==> config.mk <==
export PLATFORM = ihp-sg13g2
export DESIGN_NAME = i2c_target
export DESIGN_NICKNAME = d
export VERILOG_FILES = /design/src/rtl/i2c_pkg.sv /design/src/rtl/i2c_bus_sync.sv /design/src/rtl/i2c_target.sv
export SDC_FILE = /design/constraint.sdc
export NUM_CORES = 1
export LEC_CHECK = 0
export ABC_CLOCK_PERIOD_IN_PS = 3500
export BUFFER_PORTS_ARGS = -buffer_cell sg13g2_buf_2
export CORE_MARGIN = 22
export CORE_UTILIZATION = 45
export CTS_BUF_LIST = sg13g2_buf_4
export DETAILED_ROUTE_END_ITERATION = 10
export GPL_ROUTABILITY_DRIVEN = 0
export PLACE_DENSITY = 0.71
export REMOVE_ABC_BUFFERS = 1
export SYNTH_ARGS = -nofsm -noshare
export SYNTH_HDL_FRONTEND = slang
export SYNTH_HIERARCHICAL = 1
export SYNTH_SLANG_ARGS = --single-unit
==> constraint.sdc <==
create_clock -name clk -period 3.5 [get_ports clk]
set_input_delay 0.175 -clock clk [delete_from_list [all_inputs] [get_ports clk]]
set_output_delay 0.175 -clock clk [all_outputs]
set_load 0.01 [all_outputs]
==> src/rtl/i2c_pkg.sv <==
// Shared types and constants for the I2C target.
package i2c_pkg;

    localparam int unsigned I2C_ADDR_W = 7;
    localparam int unsigned I2C_BYTE_W = 8;

    // Default address of the SHT40 humidity/temperature sensor
    localparam logic [I2C_ADDR_W-1:0] SHT40_ADDR = 7'h44;

    typedef enum logic [3:0] {
        ST_IDLE,
        ST_ADDR,
        ST_IGNORE,
        ST_ADDR_ACK,
        ST_WR_DATA,
        ST_WR_ACK,
        ST_RD_DATA,
        ST_RD_ACK,
        ST_RD_STRETCH
    } tgt_state_t;

    // Address byte is {addr[6:0], r/w}
    function automatic logic addr_match(input logic [I2C_BYTE_W-1:0] addr_byte,
                                        input logic [I2C_ADDR_W-1:0] addr);
        return addr_byte[I2C_BYTE_W-1:1] == addr;
    endfunction

endpackage

==> src/rtl/i2c_bus_sync.sv <==
// SCL/SDA synchronizer with SCL edge and START/STOP condition detection.
// Flops reset to 1 (idle bus level) so reset release does not fake an edge.
// SYNC_STAGES must be at least 2.
module i2c_bus_sync #(
    parameter int unsigned SYNC_STAGES = 2
) (
    input  logic clk,
    input  logic rst_n,
    input  logic scl_in,
    input  logic sda_in,
    output logic sda,
    output logic scl_rise,
    output logic scl_fall,
    output logic start_det,
    output logic stop_det
);

    logic [SYNC_STAGES-1:0] scl_sync;
    logic [SYNC_STAGES-1:0] sda_sync;
    logic                   scl_hist;
    logic                   sda_hist;
    logic                   scl;

    // Synchronizer chains plus one history flop per line
    always_ff @(posedge clk or negedge rst_n) begin
        if (!rst_n) begin
            scl_sync <= '1;
            sda_sync <= '1;
            scl_hist <= 1'b1;
            sda_hist <= 1'b1;
        end else begin
            scl_sync <= {scl_sync[SYNC_STAGES-2:0], scl_in};
            sda_sync <= {sda_sync[SYNC_STAGES-2:0], sda_in};
            scl_hist <= scl_sync[SYNC_STAGES-1];
            sda_hist <= sda_sync[SYNC_STAGES-1];
        end
    end

    assign scl       = scl_sync[SYNC_STAGES-1];
    assign sda       = sda_sync[SYNC_STAGES-1];
    assign scl_rise  =  scl & ~scl_hist;
    assign scl_fall  = ~scl &  scl_hist;
    assign start_det =  scl & scl_hist &  sda_hist & ~sda;
    assign stop_det  =  scl & scl_hist & ~sda_hist &  sda;

endmodule

==> src/rtl/i2c_target.sv <==
// I2C target: address match/ACK, write bytes to fabric, read bytes from fabric.
// Optional clock stretching on read underrun: define I2C_TARGET_CLK_STRETCH_EN.
module i2c_target
    import i2c_pkg::*;
#(
    parameter logic [I2C_ADDR_W-1:0] TARGET_ADDR = SHT40_ADDR,
    parameter int unsigned           SYNC_STAGES = 2
) (
    input  logic                  clk,
    input  logic                  rst_n,
    input  logic                  scl_in,
    input  logic                  sda_in,
    output logic                  sda_oe,
    output logic                  scl_oe,
    output logic [I2C_BYTE_W-1:0] rx_data,
    output logic                  rx_valid,
    output logic                  tx_req,
    input  logic [I2C_BYTE_W-1:0] tx_data,
    input  logic                  tx_valid,
    output logic                  tx_underrun,
    output logic                  busy
);

    tgt_state_t            state;
    logic [I2C_BYTE_W-1:0] shift;
    logic [3:0]            bit_cnt;
    logic                  sda;
    logic                  scl_rise;
    logic                  scl_fall;
    logic                  start_det;
    logic                  stop_det;
    logic                  load_now;

    i2c_bus_sync #(
        .SYNC_STAGES(SYNC_STAGES)
    ) u_sync (
        .clk       (clk),
        .rst_n     (rst_n),
        .scl_in    (scl_in),
        .sda_in    (sda_in),
        .sda       (sda),
        .scl_rise  (scl_rise),
        .scl_fall  (scl_fall),
        .start_det (start_det),
        .stop_det  (stop_det)
    );

    // Byte-load points: end of address ACK on a read, end of master ACK
    assign load_now = scl_fall && !start_det && !stop_det &&
                      ((state == ST_ADDR_ACK && shift[0]) || state == ST_RD_ACK);

`ifdef I2C_TARGET_CLK_STRETCH_EN
    logic [1:0] stretch_cnt;
`else
    logic [I2C_BYTE_W-1:0] load_byte;
    assign load_byte = tx_valid ? tx_data : 8'hFF;
    assign scl_oe    = 1'b0;
`endif

    // Protocol FSM; START/STOP override data edges, byte loads override the case
    always_ff @(posedge clk or negedge rst_n) begin
        if (!rst_n) begin
            state       <= ST_IDLE;
            shift       <= '0;
            bit_cnt     <= '0;
            sda_oe      <= 1'b0;
            rx_data     <= '0;
            rx_valid    <= 1'b0;
            tx_req      <= 1'b0;
            tx_underrun <= 1'b0;
            busy        <= 1'b0;
`ifdef I2C_TARGET_CLK_STRETCH_EN
            scl_oe      <= 1'b0;
            stretch_cnt <= '0;
`endif
        end else begin
            rx_valid    <= 1'b0;
            tx_req      <= 1'b0;
            tx_underrun <= 1'b0;
            if (start_det) begin
                state   <= ST_ADDR;
                bit_cnt <= '0;
                sda_oe  <= 1'b0;
`ifdef I2C_TARGET_CLK_STRETCH_EN
                scl_oe  <= 1'b0;
`endif
            end else if (stop_det) begin
                state  <= ST_IDLE;
                busy   <= 1'b0;
                sda_oe <= 1'b0;
`ifdef I2C_TARGET_CLK_STRETCH_EN
                scl_oe <= 1'b0;
`endif
            end else begin
                case (state)
                    ST_ADDR: begin
                        if (scl_rise && bit_cnt < 4'd8) begin
                            shift   <= {shift[6:0], sda};
                            bit_cnt <= bit_cnt + 4'd1;
                        end else if (scl_fall && bit_cnt == 4'd8) begin
                            if (addr_match(shift, TARGET_ADDR)) begin
                                state  <= ST_ADDR_ACK;
                                sda_oe <= 1'b1;
                                busy   <= 1'b1;
                            end else begin
                                state  <= ST_IGNORE;
                                busy   <= 1'b0;
                            end
                        end
                    end
                    ST_ADDR_ACK: begin
                        if (scl_fall && !shift[0]) begin
                            state   <= ST_WR_DATA;
                            sda_oe  <= 1'b0;
                            bit_cnt <= '0;
                        end
                    end
                    ST_WR_DATA: begin
                        if (scl_rise && bit_cnt < 4'd8) begin
                            shift   <= {shift[6:0], sda};
                            bit_cnt <= bit_cnt + 4'd1;
                        end else if (scl_fall && bit_cnt == 4'd8) begin
                            rx_data  <= shift;
                            rx_valid <= 1'b1;
                            sda_oe   <= 1'b1;
                            state    <= ST_WR_ACK;
                        end
                    end
                    ST_WR_ACK: begin
                        if (scl_fall) begin
                            sda_oe  <= 1'b0;
                            bit_cnt <= '0;
                            state   <= ST_WR_DATA;
                        end
                    end
                    ST_RD_DATA: begin
                        if (scl_fall) begin
                            if (bit_cnt == 4'd7) begin
                                sda_oe <= 1'b0;
                                tx_req <= 1'b1;
                                state  <= ST_RD_ACK;
                            end else begin
                                shift   <= {shift[6:0], 1'b0};
                                sda_oe  <= ~shift[6];
                                bit_cnt <= bit_cnt + 4'd1;
                            end
                        end
                    end
                    ST_RD_ACK: begin
                        if (scl_rise && sda) begin
                            state <= ST_IGNORE;
                        end
                    end
`ifdef I2C_TARGET_CLK_STRETCH_EN
                    ST_RD_STRETCH: begin
                        if (stretch_cnt == 2'd0) begin
                            if (tx_valid) begin
                                shift       <= tx_data;
                                sda_oe      <= ~tx_data[7];
                                stretch_cnt <= 2'd1;
                            end
                        end else if (stretch_cnt == 2'd1) begin
                            stretch_cnt <= 2'd2;
                        end else begin
                            scl_oe      <= 1'b0;
                            stretch_cnt <= '0;
                            bit_cnt     <= '0;
                            state       <= ST_RD_DATA;
                        end
                    end
`endif
                    default: ;
                endcase
                if (load_now) begin
`ifdef I2C_TARGET_CLK_STRETCH_EN
                    if (tx_valid) begin
                        shift   <= tx_data;
                        sda_oe  <= ~tx_data[7];
                        bit_cnt <= '0;
                        state   <= ST_RD_DATA;
                    end else begin
                        scl_oe      <= 1'b1;
                        sda_oe      <= 1'b0;
                        stretch_cnt <= '0;
                        state       <= ST_RD_STRETCH;
                    end
`else
                    shift       <= load_byte;
                    sda_oe      <= ~load_byte[7];
                    bit_cnt     <= '0;
                    tx_underrun <= ~tx_valid;
                    state       <= ST_RD_DATA;
`endif
                end
            end
        end
    end

endmodule

Word level (Yosys, flattened, before mapping)
Cells that the tools add are included.
{ "classes": {"n_mux": 60, "mul": 0, "order_cmp": 1, "bitwise": 17, "n_addsub": 1, "div_mod_pow": 0, "n_eq_ne": 29, "shifts": 0, "reduce_logical": 25} }
{ "op_table": {"columns": ["op", "count"], "rows": [
  ["two-way mux 4 bit", 20],
  ["two-way mux 8 bit", 5],
  ["!= test 5 bit, second input constant", 8],
  ["two-way mux 1 bit", 31],
  ["one-hot mux 4 bit (6 select lines)", 1],
  ["equality test 4 x 3 -> 1 bit, second input constant", 5],
  ["one-hot mux 4 bit (4 select lines)", 1],
  ["one-hot mux 8 bit (2 select lines)", 1],
  ["!= test 4 bit, second input constant", 3],
  ["!= test 5 x 4 -> 1 bit, second input constant", 2],
  ["NOT 1 bit", 10],
  ["AND reduction 10 bit", 1],
  ["AND reduction 9 bit", 1],
  ["nonzero test 9 bit", 1],
  ["logical AND 1 bit", 8],
  ["nonzero test 8 bit", 1],
  ["AND 1 bit", 7],
  ["equality test 7 bit, second input constant", 1],
  ["AND reduction 7 bit", 1],
  ["!= test 3 bit, second input constant", 2],
  ["AND reduction 6 bit", 1],
  ["nonzero test 6 bit", 1],
  ["one-hot mux 1 bit (5 select lines)", 1],
  ["AND reduction 5 bit", 1],
  ["15 further kinds", 19]
]} }
{ "word_totals": {"latchBits": 0, "n_memories": 0, "register_bits": 35, "ramBits": 0, "word_cells": 146, "mem_bits_ro": 0, "out_inout_bits": 14} }

Logic depth before layout (Yosys ltp)
Gate-level depths: netlist of run 1.
{ "logic_depth": {"depth_word": 10, "ltp_mapped": 9, "depth_no_buf": 8} }

Hierarchy
Netlist of run 1, hierarchy kept.
{ "by_module_without_submodules": {"columns": ["module", "n_inst", "seq_area_each_um2", "area_per_inst_um2", "cells_each"], "rows": [
  ["i2c_target", 1, 1371.7, 3124.3, 194],
  ["i2c_bus_sync", 1, 293.9, 381.0, 14]
]} }

Worst setup path after synthesis of run 1
OpenSTA, ideal clock, no wires.
{ "synth_timing": {"kind": "register to register", "from": "reg u_sync.scl_hist", "to": "reg bit_cnt[1]", "arrival_ps": 1063, "path_stages_with_launch": 9, "slack_ps": 2309, "required_ps": 3372, "path_cell_list": "dfrbpq_1 > nor4_2 > buf_8 > or2_2 > nor3_2 > nor3_2 > nand3_1 > or2_1 > o21ai_1"} }
{ "synth_via": {"elab_chain_cells": 10, "elab_cells_between_ends": 26} }
{ "synth_rtl": {"columns": ["item", "line_no", "rtl"], "rows": [
  ["from (decl)", "i2c_bus_sync.sv:20", "logic scl_hist;"],
  ["from (signal assigned)", "i2c_bus_sync.sv:34", "scl_hist <= scl_sync[SYNC_STAGES-1];"],
  ["AND 1 bit (*) (3 in a row)", "i2c_bus_sync.sv:43", "assign start_det = scl & scl_hist & sda_hist & ~sda;"],
  ["net start_det", "i2c_target.sv:30", "logic start_det;"],
  ["parallel branches: the longest is 7 deep, another holds AND reduction 7 bit", null, null],
  ["to (signal assigned)", "i2c_target.sv:99", "bit_cnt <= bit_cnt + 4'd1;"],
  ["to (signal assigned)", "i2c_target.sv:121", "bit_cnt <= bit_cnt + 4'd1;"],
  ["to (signal assigned)", "i2c_target.sv:145", "bit_cnt <= bit_cnt + 4'd1;"],
  ["to (decl)", "i2c_target.sv:26", "logic [3:0] bit_cnt;"]
]} }
Mark *: on every way through the listed nets, which the timed path passes. The select of a mux whose other input is x is not followed.
A chain may end at the register's enable or synchronous reset.

Final worst setup path of run 1
{ "layout_timing": {"from": "reg u_sync.scl_sync[1]", "to": "reg bit_cnt[3]"} }
{ "layout_via": {"elab_cells_between_ends": 26} }
{ "layout_rtl": {"columns": ["item", "line_no", "rtl"], "rows": [
  ["from (decl)", "i2c_bus_sync.sv:18", "logic [SYNC_STAGES-1:0] scl_sync;"],
  ["from (signal assigned)", "i2c_bus_sync.sv:32", "scl_sync <= {scl_sync[SYNC_STAGES-2:0], scl_in};"],
  ["NOT 1 bit (*)", "i2c_bus_sync.sv:42", "assign scl_fall = ~scl & scl_hist;"],
  ["AND 1 bit (*)", "i2c_bus_sync.sv:42", null],
  ["net scl_fall", "i2c_target.sv:29", "logic scl_fall;"],
  ["parallel branches: the longest is 6 deep, another holds AND reduction 7 bit", null, null]
]} }
Marks and branches as above.

==> flow_summary.json, run 1 <==
{
  "first_pass_iters": 4,
  "synthTopCellsByArea": "dfrbpq_1 48%, o21ai_1 6.7%, mux2_1 6.2%, buf_8 4.0%, nor2_1 3.5%",
  "yosys.area.top_type": "dfrbpq_1",
  "arrival_ns": 1.78,
  "min_from": "sda_in",
  "hold_violations": 0,
  "tightestPinTransition_ns": 0.383,
  "grt-ovfl-total": 0,
  "post-route-period-util_pct": 47.7,
  "start_kind": "flip-flop",
  "rsz0062_at_grt": "no",
  "synth_cells": 208,
  "initial_utilization_pct": 45.9,
  "grt_pass1_vias": 1615,
  "n_fill_cell": 473,
  "post-cts-setup-buffers": 0,
  "grt_use_total_pct": 5.02,
  "wl_metal4_um": 167,
  "cp-startpoint": "u_sync/scl_sync[1]",
  "synth_comb_area_leader": "simple AND/OR/NAND/NOR gates",
  "p_seq_share_pct": 65.6,
  "dr.first_iter.drc_count": 75,
  "cts.sinks": 34,
  "status": "complete, no violations",
  "synth.avg_cell_area_sq_um": 16.9,
  "die-area_sq_um": 17500,
  "fp.coreArea_sq_um": 7640,
  "insertion_delay_ns": 0.23,
  "port_buffers": 25,
  "drc": 0,
  "ys_ff_latch": 34,
  "ys.warnings.count": 4,
  "layout.nets": 259,
  "power_density_nw_per_um2": 262,
  "num_rows": 23,
  "synth_compound_area_share_pct": 12.6,
  "path_class": "reg -> reg",
  "fmax_mhz": 599,
  "maxCapViolations": 0,
  "metal2_length_mm": 3.30,
  "ios": 27,
  "cts_max_level": 3,
  "synth-main-ff-cell": "dfrbpq_1",
  "grt_first_pass_wirelength_mm": 9.91,
  "fin_tns_setup_ns": 0,
  "cp-end-kind": "flip-flop",
  "pwr-share-comb_pct": 14.6,
  "post-dp-hpwl_mm": 4.77,
  "vdd_drop_max_mv": 1.41,
  "reg2reg_from": "u_sync/scl_sync[1]",
  "route.detailed.vias_per_inst": 6.37,
  "power_leakage_nw": 252,
  "finalCriticalPeriod_ns": 1.67,
  "cts_buffers": 9,
  "cts_buffer_depth": 2,
  "slew_headroom_pct": 84.7,
  "setup_slack_ns": 1.83,
  "die_y_um": 132,
  "cts_root_buf": "buf_4",
  "synth_area_sq_um": 3510,
  "hold_ws_ns": 0.0554,
  "clock_skew_ns": 0.00846,
  "antenna_found_initial": 0,
  "synthXorXnorAreaFrac_pct": 0.414,
  "hold_class": "in -> reg",
  "tap_cells": 0,
  "wire_per_inst_um": 24.4,
  "dr_wl_metal3_mm": 2.64,
  "place_ws_ns": 1.83,
  "finalSetupViolCount": 0,
  "grt_start_max_net_pins": 9,
  "switching_power_mw": 0.222,
  "areaGrowthSynthToFinish_pct": 7.87,
  "cp.required_ns": 3.61,
  "path_clk_slew_ns": 0.04,
  "slew_viol_final": 0,
  "drt_wl_total_mm": 6.10,
  "drv_fanout": 0,
  "muxShareOfSynthArea_pct": 6.21,
  "drive_gt1_share_pct": 18.4,
  "synth-simple-area-share_pct": 24.6,
  "seq_area_frac_synth_pct": 47.5,
  "fp.dieW_um": 132,
  "p_int_mw": 0.769,
  "postCtsHoldBufs": 0,
  "cts_tree": "built",
  "ys_types": 34,
  "cts_resized": 0,
  "synth.top_cell.area_share_pct": 47.5,
  "antenna_cells": 0,
  "cp_max_fo": 7,
  "vias": 1592,
  "clock_power_share_pct": 19.8,
  "p_sw_share_pct": 22.4,
  "ant_nets": 0
}
kinds of logic after synthesis:
| family | count (synthesis) |
|---|---|
| xor+xnor | 1 |
| flops | 34 |
| buf+inv | 26 |
| mux | 12 |
| other cells | 1 |
| compound gates | 45 |
| simple gates | 89 |
sequential cells by signal, indices dropped and copies added, names as in the netlist:
register,count
tx_underrun,1
rx_data,8
busy,1
tx_req,1
u_sync/scl_sync,2
u_sync/sda_hist,1
state,3
sda_oe,1
u_sync/scl_hist,1
rx_valid,1
bit_cnt,4
shift,8
u_sync/sda_sync,2
path summary, 6_finish.rpt:
| path | end | cells past startpoint | slack, ns |
|---|---|---|---|
| setup / recovery | bit_cnt[3] | 8 | 1.83 |
| hold / removal | u_sync/sda_sync[0] | 2 | 0.06 |
| setup reg to reg | bit_cnt[3] | 8 | 1.83 |
| hold reg to reg | u_sync/sda_sync[1] | 0 | 0.20 |
| max in group asynchronous | bit_cnt[3] | 3 | 2.78 |
| min in group asynchronous | rx_data[3] | 1 | 0.19 |
power groups by stage:
stage / clock network [mW] / registers [mW] / logic [mW]
after floorplan: 0 / 0.647 / 0.101
after global placement: 0 / 0.656 / 0.141
after detailed placement: 0 / 0.657 / 0.143
after CTS: 0.201 / 0.651 / 0.144
after global routing: 0.216 / 0.657 / 0.161
final: 0.196 / 0.650 / 0.145
synthesized netlist by cell type, types with 2 or more instances:
library cell,number
o21ai_1,26
dfrbpq_1,34
inv_1,12
nor2_1,17
mux2_1,12
buf_8,6
a221oi_1,4
inv_2,2
nand2_1,13
buf_4,4
a21oi_1,11
nor3_1,4
nand3_1,13
a22oi_1,2
nand3b_1,6
nand2b_1,4
nor4_2,3
nor2b_1,10
nand4_1,6
nor2_2,2
or2_1,3
nor3_2,2
metrics by stage:
step	util, %	instances	area (sq um)	power, mW
CTS	49.5	250	3780	0.995
global placement	47.4	235	3620	0.797
global route	49.5	250	3780	1.03
floorplan	-	196	3290	0.749
detailed placement	47.4	235	3620	0.799
finish	49.5	250	3780	0.991
worst max-delay path, stage by stage (launching register included):
cell and delay [ns]:
dfrbpq_1 0.23, nor2b_1 0.24, buf_1 0.20, inv_1 0.07, a21o_1 0.11, o21ai_1 0.09
nand4_1 0.36, mux2_1 0.22, nand2_1 0.05
cells in the final DEF, fill, tap and decap left out, types with 3 or more instances in the layout:
cell type / instances
dfrbpq_1: 34
o21ai_1: 26
buf_2: 25
inv_1: 18
nor2_1: 17
buf_1: 14
nand3_1: 13
nand2_1: 13
mux2_1: 12
a21oi_1: 11
nor2b_1: 10
buf_4: 9
nand4_1: 6
nand3b_1: 6
nand2b_1: 4
a221oi_1: 4
nor3_1: 4
nor4_2: 3
or2_1: 3
area by class of cell:
cell class                      instances  area (sq um)  share of cell area, %
Sequential cell                        34          1670                   44.0
Multi-Input combinational cell        147          1540                   40.6
Inverter                               14          79.8                   2.11
Timing Repair Buffer                   39           328                   8.69
Clock inverter                          6          32.7                  0.864
Clock buffer                            9           131                   3.45
Tie cell                                1          7.26                  0.192
layer usage:
| metal | GRT usage (%) | vias up | part of all wire (%) |
|---|---|---|---|
| Metal3 | 7.65 | 32 | 43 |
| Metal4 | 0.0805 | 0 | 2.7 |
| Metal5 | 0 | - | 0 |
| Metal2 | 13.0 | 729 | 54 |
| Metal1 | - | 831 | - |
Power figures use the tool's default switching activity.
==> inputs of run 2 (changes only) <==
--- a/config.mk
+++ b/config.mk
@@ -5,7 +5,7 @@
 export SDC_FILE = /design/constraint.sdc
 export NUM_CORES = 1
 export LEC_CHECK = 0
-export ABC_CLOCK_PERIOD_IN_PS = 3500
+export ABC_CLOCK_PERIOD_IN_PS = 1650
 export BUFFER_PORTS_ARGS = -buffer_cell sg13g2_buf_2
 export CORE_MARGIN = 22
 export CORE_UTILIZATION = 45
==> constraint.sdc (replaced) <==
create_clock -name clk -period 1.65 [get_ports clk]
set_input_delay 0.0825 -clock clk [delete_from_list [all_inputs] [get_ports clk]]
set_output_delay 0.0825 -clock clk [all_outputs]
set_load 0.01 [all_outputs]
==> flow_summary.json, run 2 (same netlist as run 1, synthesis figures left out) <==
{
  "arrival_ns": 1.51,
  "areaGrowthSynthToFinish_pct": 10.8,
  "cts_resized": 0,
  "path_clk_slew_ns": 0.04,
  "wire_per_inst_um": 23.2,
  "post-route-period-util_pct": 86.2,
  "tap_cells": 0,
  "fp.coreArea_sq_um": 7640,
  "reg_top3": "rx_data: 8 flops, shift: 8 flops, bit_cnt: 4 flops",
  "layout.cells.non_filler": 260,
  "drive_gt1_share_pct": 18.1,
  "first_pass_iters": 4,
  "port_buffers": 25,
  "grt-ovfl-total": 0,
  "start_kind": "flip-flop",
  "finalSetupViolCount": 0,
  "ios": 27,
  "hold_violations": 0,
  "cts_max_level": 3,
  "finalCriticalPeriod_ns": 1.42,
  "power_leakage_nw": 250,
  "layout.nets": 269,
  "cp.required_ns": 1.73,
  "initial_utilization_pct": 45.9,
  "grt_start_max_net_pins": 9,
  "fmax_mhz": 703,
  "slew_viol_final": 0,
  "rsz0062_at_grt": "no",
  "path_class": "reg -> reg",
  "maxCapViolations": 0,
  "ff2ff_setup_slack_ns": 0.23,
  "grt_use_total_pct": 4.94,
  "cp-startpoint": "u_sync/scl_sync[1]",
  "post-dp-hpwl_mm": 4.71,
  "num_rows": 23,
  "cts_root_buf": "buf_4",
  "die_y_um": 132,
  "post-cts-setup-buffers": 0,
  "drc": 0,
  "dp.cells": 242,
  "vias": 1587,
  "drv_fanout": 0,
  "final_common_cell": "dfrbpq_1",
  "postCtsHoldBufs": 2,
  "cts_buffers": 9,
  "fin_tns_setup_ns": 0,
  "antenna_cells": 0,
  "cp_max_fo": 7,
  "reg2reg_from": "u_sync/scl_sync[1]",
  "grt_pass1_vias": 1644,
  "ant_nets": 0,
  "cts_buffer_depth": 2,
  "antenna_found_initial": 0,
  "power_density_nw_per_um2": 540,
  "finish.utilization_pct": 50.8,
  "status": "complete, no violations",
  "vdd_drop_max_mv": 4.37,
  "insertion_delay_ns": 0.22,
  "dr.first_iter.drc_count": 70,
  "hold_class": "in -> async",
  "cts.sinks": 34,
  "n_fill_cell": 460,
  "fp.dieW_um": 132,
  "cp-end-kind": "flip-flop",
  "regArea_sq_um": 1670,
  "multiInputGateArea_sq_um": 1540,
  "tightestPinTransition_ns": 0.288,
  "grt_first_pass_wirelength_mm": 9.81,
  "clock_skew_ns": 0.00846,
  "final_cell_mix": "34 x dfrbpq_1, 26 x o21ai_1, 26 x buf_2",
  "cts_tree": "built",
  "slew_headroom_pct": 88.5,
  "route.detailed.vias_per_inst": 6.10,
  "die-area_sq_um": 17500,
  "drt_wl_total_mm": 6.02
}
[run 2: changes by cell type in the layout (fill, tap and decap cells not counted)]
cell / previous run / this run
buf_1: 14 / 20
dlygate4sd3_1: 0 / 3
buf_2: 25 / 26
[run 2: final timing paths]
kind / to / cells after the start
worst min-delay path: shift[0] / 1
worst min register to register: u_sync/sda_sync[1] / 0
min in group clk: shift[2] / 4
max in group asynchronous: sda_oe / 3
worst max-delay path: bit_cnt[0] / 8
worst max register to register: bit_cnt[0] / 8
[run 2: per-layer routing]
metal	wire length [um]	part of all wire (%)	global-route usage, %	up-vias
Metal1	-	-	-	847
Metal2	3250	54	12.5	708
Metal3	2650	44	7.83	32
Metal4	117	1.9	0	0
Metal5	0	0	0	-
[run 2: cell type report]
type / instances / area share [%]
Clock inverter: 6 / 0.841
Clock buffer: 9 / 3.36
Sequential cell: 34 / 42.9
Timing Repair Buffer: 49 / 11.1
Tie cell: 1 / 0.187
Inverter: 14 / 2.06
Multi-Input combinational cell: 147 / 39.6
[run 2: where the power goes]
part / internal [mW] / switching [mW] / total, mW
clock: 0.210 / 0.197 / 0.408
combinational: 0.139 / 0.164 / 0.303
sequential: 1.28 / 0.103 / 1.39
[run 2: critical path, stage by stage (launching register included)]
cell	delay, ns
dfrbpq_1	0.24
nor2b_1	0.25
inv_1	0.09
a21o_1	0.12
o21ai_1	0.09
nand4_1	0.15
buf_1	0.16
nand2b_1	0.11
o21ai_1	0.09
[run 2: through the flow]
stage               setup slack, ns  hold slack [ns]  instance area, sq um  total power, mW
global placement              0.290            0.186                  3670             1.69
global route                  0.112           0.0847                  3880             2.19
CTS                           0.255          0.00164                  3870             2.10
finish                        0.228           0.0955                  3880             2.10
floorplan                     0.160            0.133                  3290             1.59
detailed placement            0.275            0.187                  3670             1.69
==> inputs of run 3 (changes only) <==
--- a/config.mk
+++ b/config.mk
@@ -14,6 +14,7 @@
 export GPL_ROUTABILITY_DRIVEN = 0
 export PLACE_DENSITY = 0.71
 export REMOVE_ABC_BUFFERS = 1
+export SETUP_SLACK_MARGIN = 0.5
 export SYNTH_ARGS = -nofsm -noshare
 export SYNTH_HDL_FRONTEND = slang
 export SYNTH_HIERARCHICAL = 1
==> flow_summary.json, run 3 (same netlist as run 1, synthesis figures left out) <==
{
  "drv_fanout": 0,
  "cts_buffer_depth": 2,
  "cts_root_buf": "buf_4",
  "grt_pass1_vias": 1740,
  "ant_nets": 0,
  "hold_ws_ns": 0.0126,
  "hold_class": "in -> reg",
  "num_rows": 23,
  "tightestPinTransition_ns": 0.228,
  "power_density_nw_per_um2": 500,
  "power_leakage_nw": 233,
  "die-area_sq_um": 17500,
  "reg_top3": "rx_data: 8 flops, shift: 8 flops, bit_cnt: 4 flops",
  "cts.sinks": 34,
  "route.detailed.vias_per_inst": 6.04,
  "place_ws_ns": 0.275,
  "ff2ff_setup_slack_ns": 0.41,
  "reg2reg_depth": 7,
  "cp_slowest_cell": "nor3_2",
  "fmax_mhz": 809,
  "dp.cells": 242,
  "insertion_delay_ns": 0.22,
  "final_cell_mix": "37 x buf_2, 32 x buf_1, 26 x o21ai_1, 26 x dfrbpq_1, 17 x inv_1",
  "n_fill_cell": 432,
  "finalCriticalPeriod_ns": 1.24,
  "cts_max_level": 3,
  "grt-ovfl-total": 0,
  "antenna_cells": 0,
  "cts_buffers": 9,
  "ios": 27,
  "reg2reg_from": "u_sync/scl_sync[1]",
  "fp.coreArea_sq_um": 7640,
  "path_class": "reg -> reg",
  "vias": 1751,
  "slew_viol_final": 0,
  "drt_wl_total_mm": 6.56,
  "crit_chain": "nor2b_2 > nand3_1 > nor3_2 > buf_8 > a221oi_1 > or3_1 > nand2_1",
  "cp-end-kind": "flip-flop",
  "status": "complete, no violations",
  "p_total_mw": 2.14,
  "max_stage_delay_ns": 0.21,
  "setup_slack_ns": 0.414,
  "layout.nets": 299,
  "post-route-period-util_pct": 74.9,
  "dr.first_iter.drc_count": 91,
  "initial_utilization_pct": 45.9,
  "antenna_found_initial": 0,
  "drive_gt1_share_pct": 30.0,
  "fp.dieW_um": 132,
  "areaGrowthSynthToFinish_pct": 22.0,
  "cp-startpoint": "u_sync/scl_sync[1]",
  "regArea_sq_um": 1680,
  "finish.utilization_pct": 56.0,
  "post-route-cell-area_sq_um": 4280,
  "finalSetupViolCount": 0,
  "cp_max_fo": 8,
  "postPlaceCellArea_sq_um": 3670,
  "layout.cells.non_filler": 290,
  "final_common_cell": "buf_2",
  "start_kind": "flip-flop",
  "tap_cells": 0,
  "grt_use_total_pct": 5.22,
  "cts_tree": "built",
  "path_clk_slew_ns": 0.04,
  "fin_tns_setup_ns": 0,
  "arrival_ns": 1.33,
  "port_buffers": 25,
  "multiInputGateArea_sq_um": 1580,
  "rsz0062_at_grt": "yes",
  "clock_skew_ns": 0.00921,
  "cp.required_ns": 1.75,
  "maxCapViolations": 0,
  "die_y_um": 132,
  "endpoint": "sda_oe",
  "r2r-end": "sda_oe",
  "grt_first_pass_wirelength_mm": 10.4,
  "wire_per_inst_um": 22.6,
  "vdd_drop_max_mv": 3.09,
  "post-dp-hpwl_mm": 4.71,
  "drc": 0,
  "grt_start_max_net_pins": 9,
  "hold_violations": 0,
  "slew_headroom_pct": 90.9,
  "first_pass_iters": 4
}
-- run 3: cell types whose count changed in the layout (fill, tap and decap cells not counted), moves of 3 or more --
cell,previous run,this run
nor2_2,2,5
a21oi_2,1,4
nor2_1,17,14
buf_8,0,5
buf_1,20,32
dfrbpq_1,34,26
buf_2,26,37
dfrbpq_2,0,8
nor2b_1,10,5
nor2b_2,0,5
a21oi_1,11,8
buf_4,9,12
-- run 3: timing repair --
item / CTS / global route
pin swaps: 20 / 10
hold endpoints to repair: 2 / 0
gates resized for setup: 33 / 12
setup buffers: 25 / 6
hold buffers: 2 / 0
setup endpoints to repair: 27 / 26
cloned: 0 / 0
-- run 3: layout make-up --
type | count | share of cell area (%)
clock buffers | 9 | 3.05
clock inverters | 6 | 0.764
inverters | 14 | 1.91
multi-input cells | 147 | 37.0
flip-flops and latches | 34 | 39.3
tie cells | 1 | 0.170
repair buffers | 79 | 17.8
-- run 3: worst min path at each step --
stage                             startpoint            endpoint  slack (ns)  depth (start not counted)
final                               tx_valid         tx_underrun        0.01                          2
after global routing                tx_valid         tx_underrun      0.0008                          2
after CTS                           tx_valid         tx_underrun       0.006                          2
after detailed placement  u_sync/sda_sync[0]  u_sync/sda_sync[1]        0.19                          0
after global placement    u_sync/sda_sync[0]  u_sync/sda_sync[1]        0.19                          0
after floorplan                       scl_in  u_sync/scl_sync[0]        0.13                          1
-- run 3: critical path: cells and delay by family, from the launching register on --
| family | cells | cell delay, ns |
|---|---|---|
| AOI/OAI and AO/OA | 1 | 0.04 |
| buffers and inverters | 1 | 0.14 |
| DFF | 1 | 0.20 |
| and+or+nand+nor | 5 | 0.73 |
-- run 3: layer usage --
metal / wire length (um) / share of wire [%] / GRT usage, %
Metal2: 3520 / 54 / 13.6
Metal5: 0 / 0 / 0
Metal4: 278 / 4.2 / 0
Metal3: 2760 / 42 / 7.97
-- run 3: report_power, final --
part | switching (mW) | internal [mW]
clock | 0.196 | 0.210
sequential | 0.106 | 1.29
combinational | 0.177 | 0.159
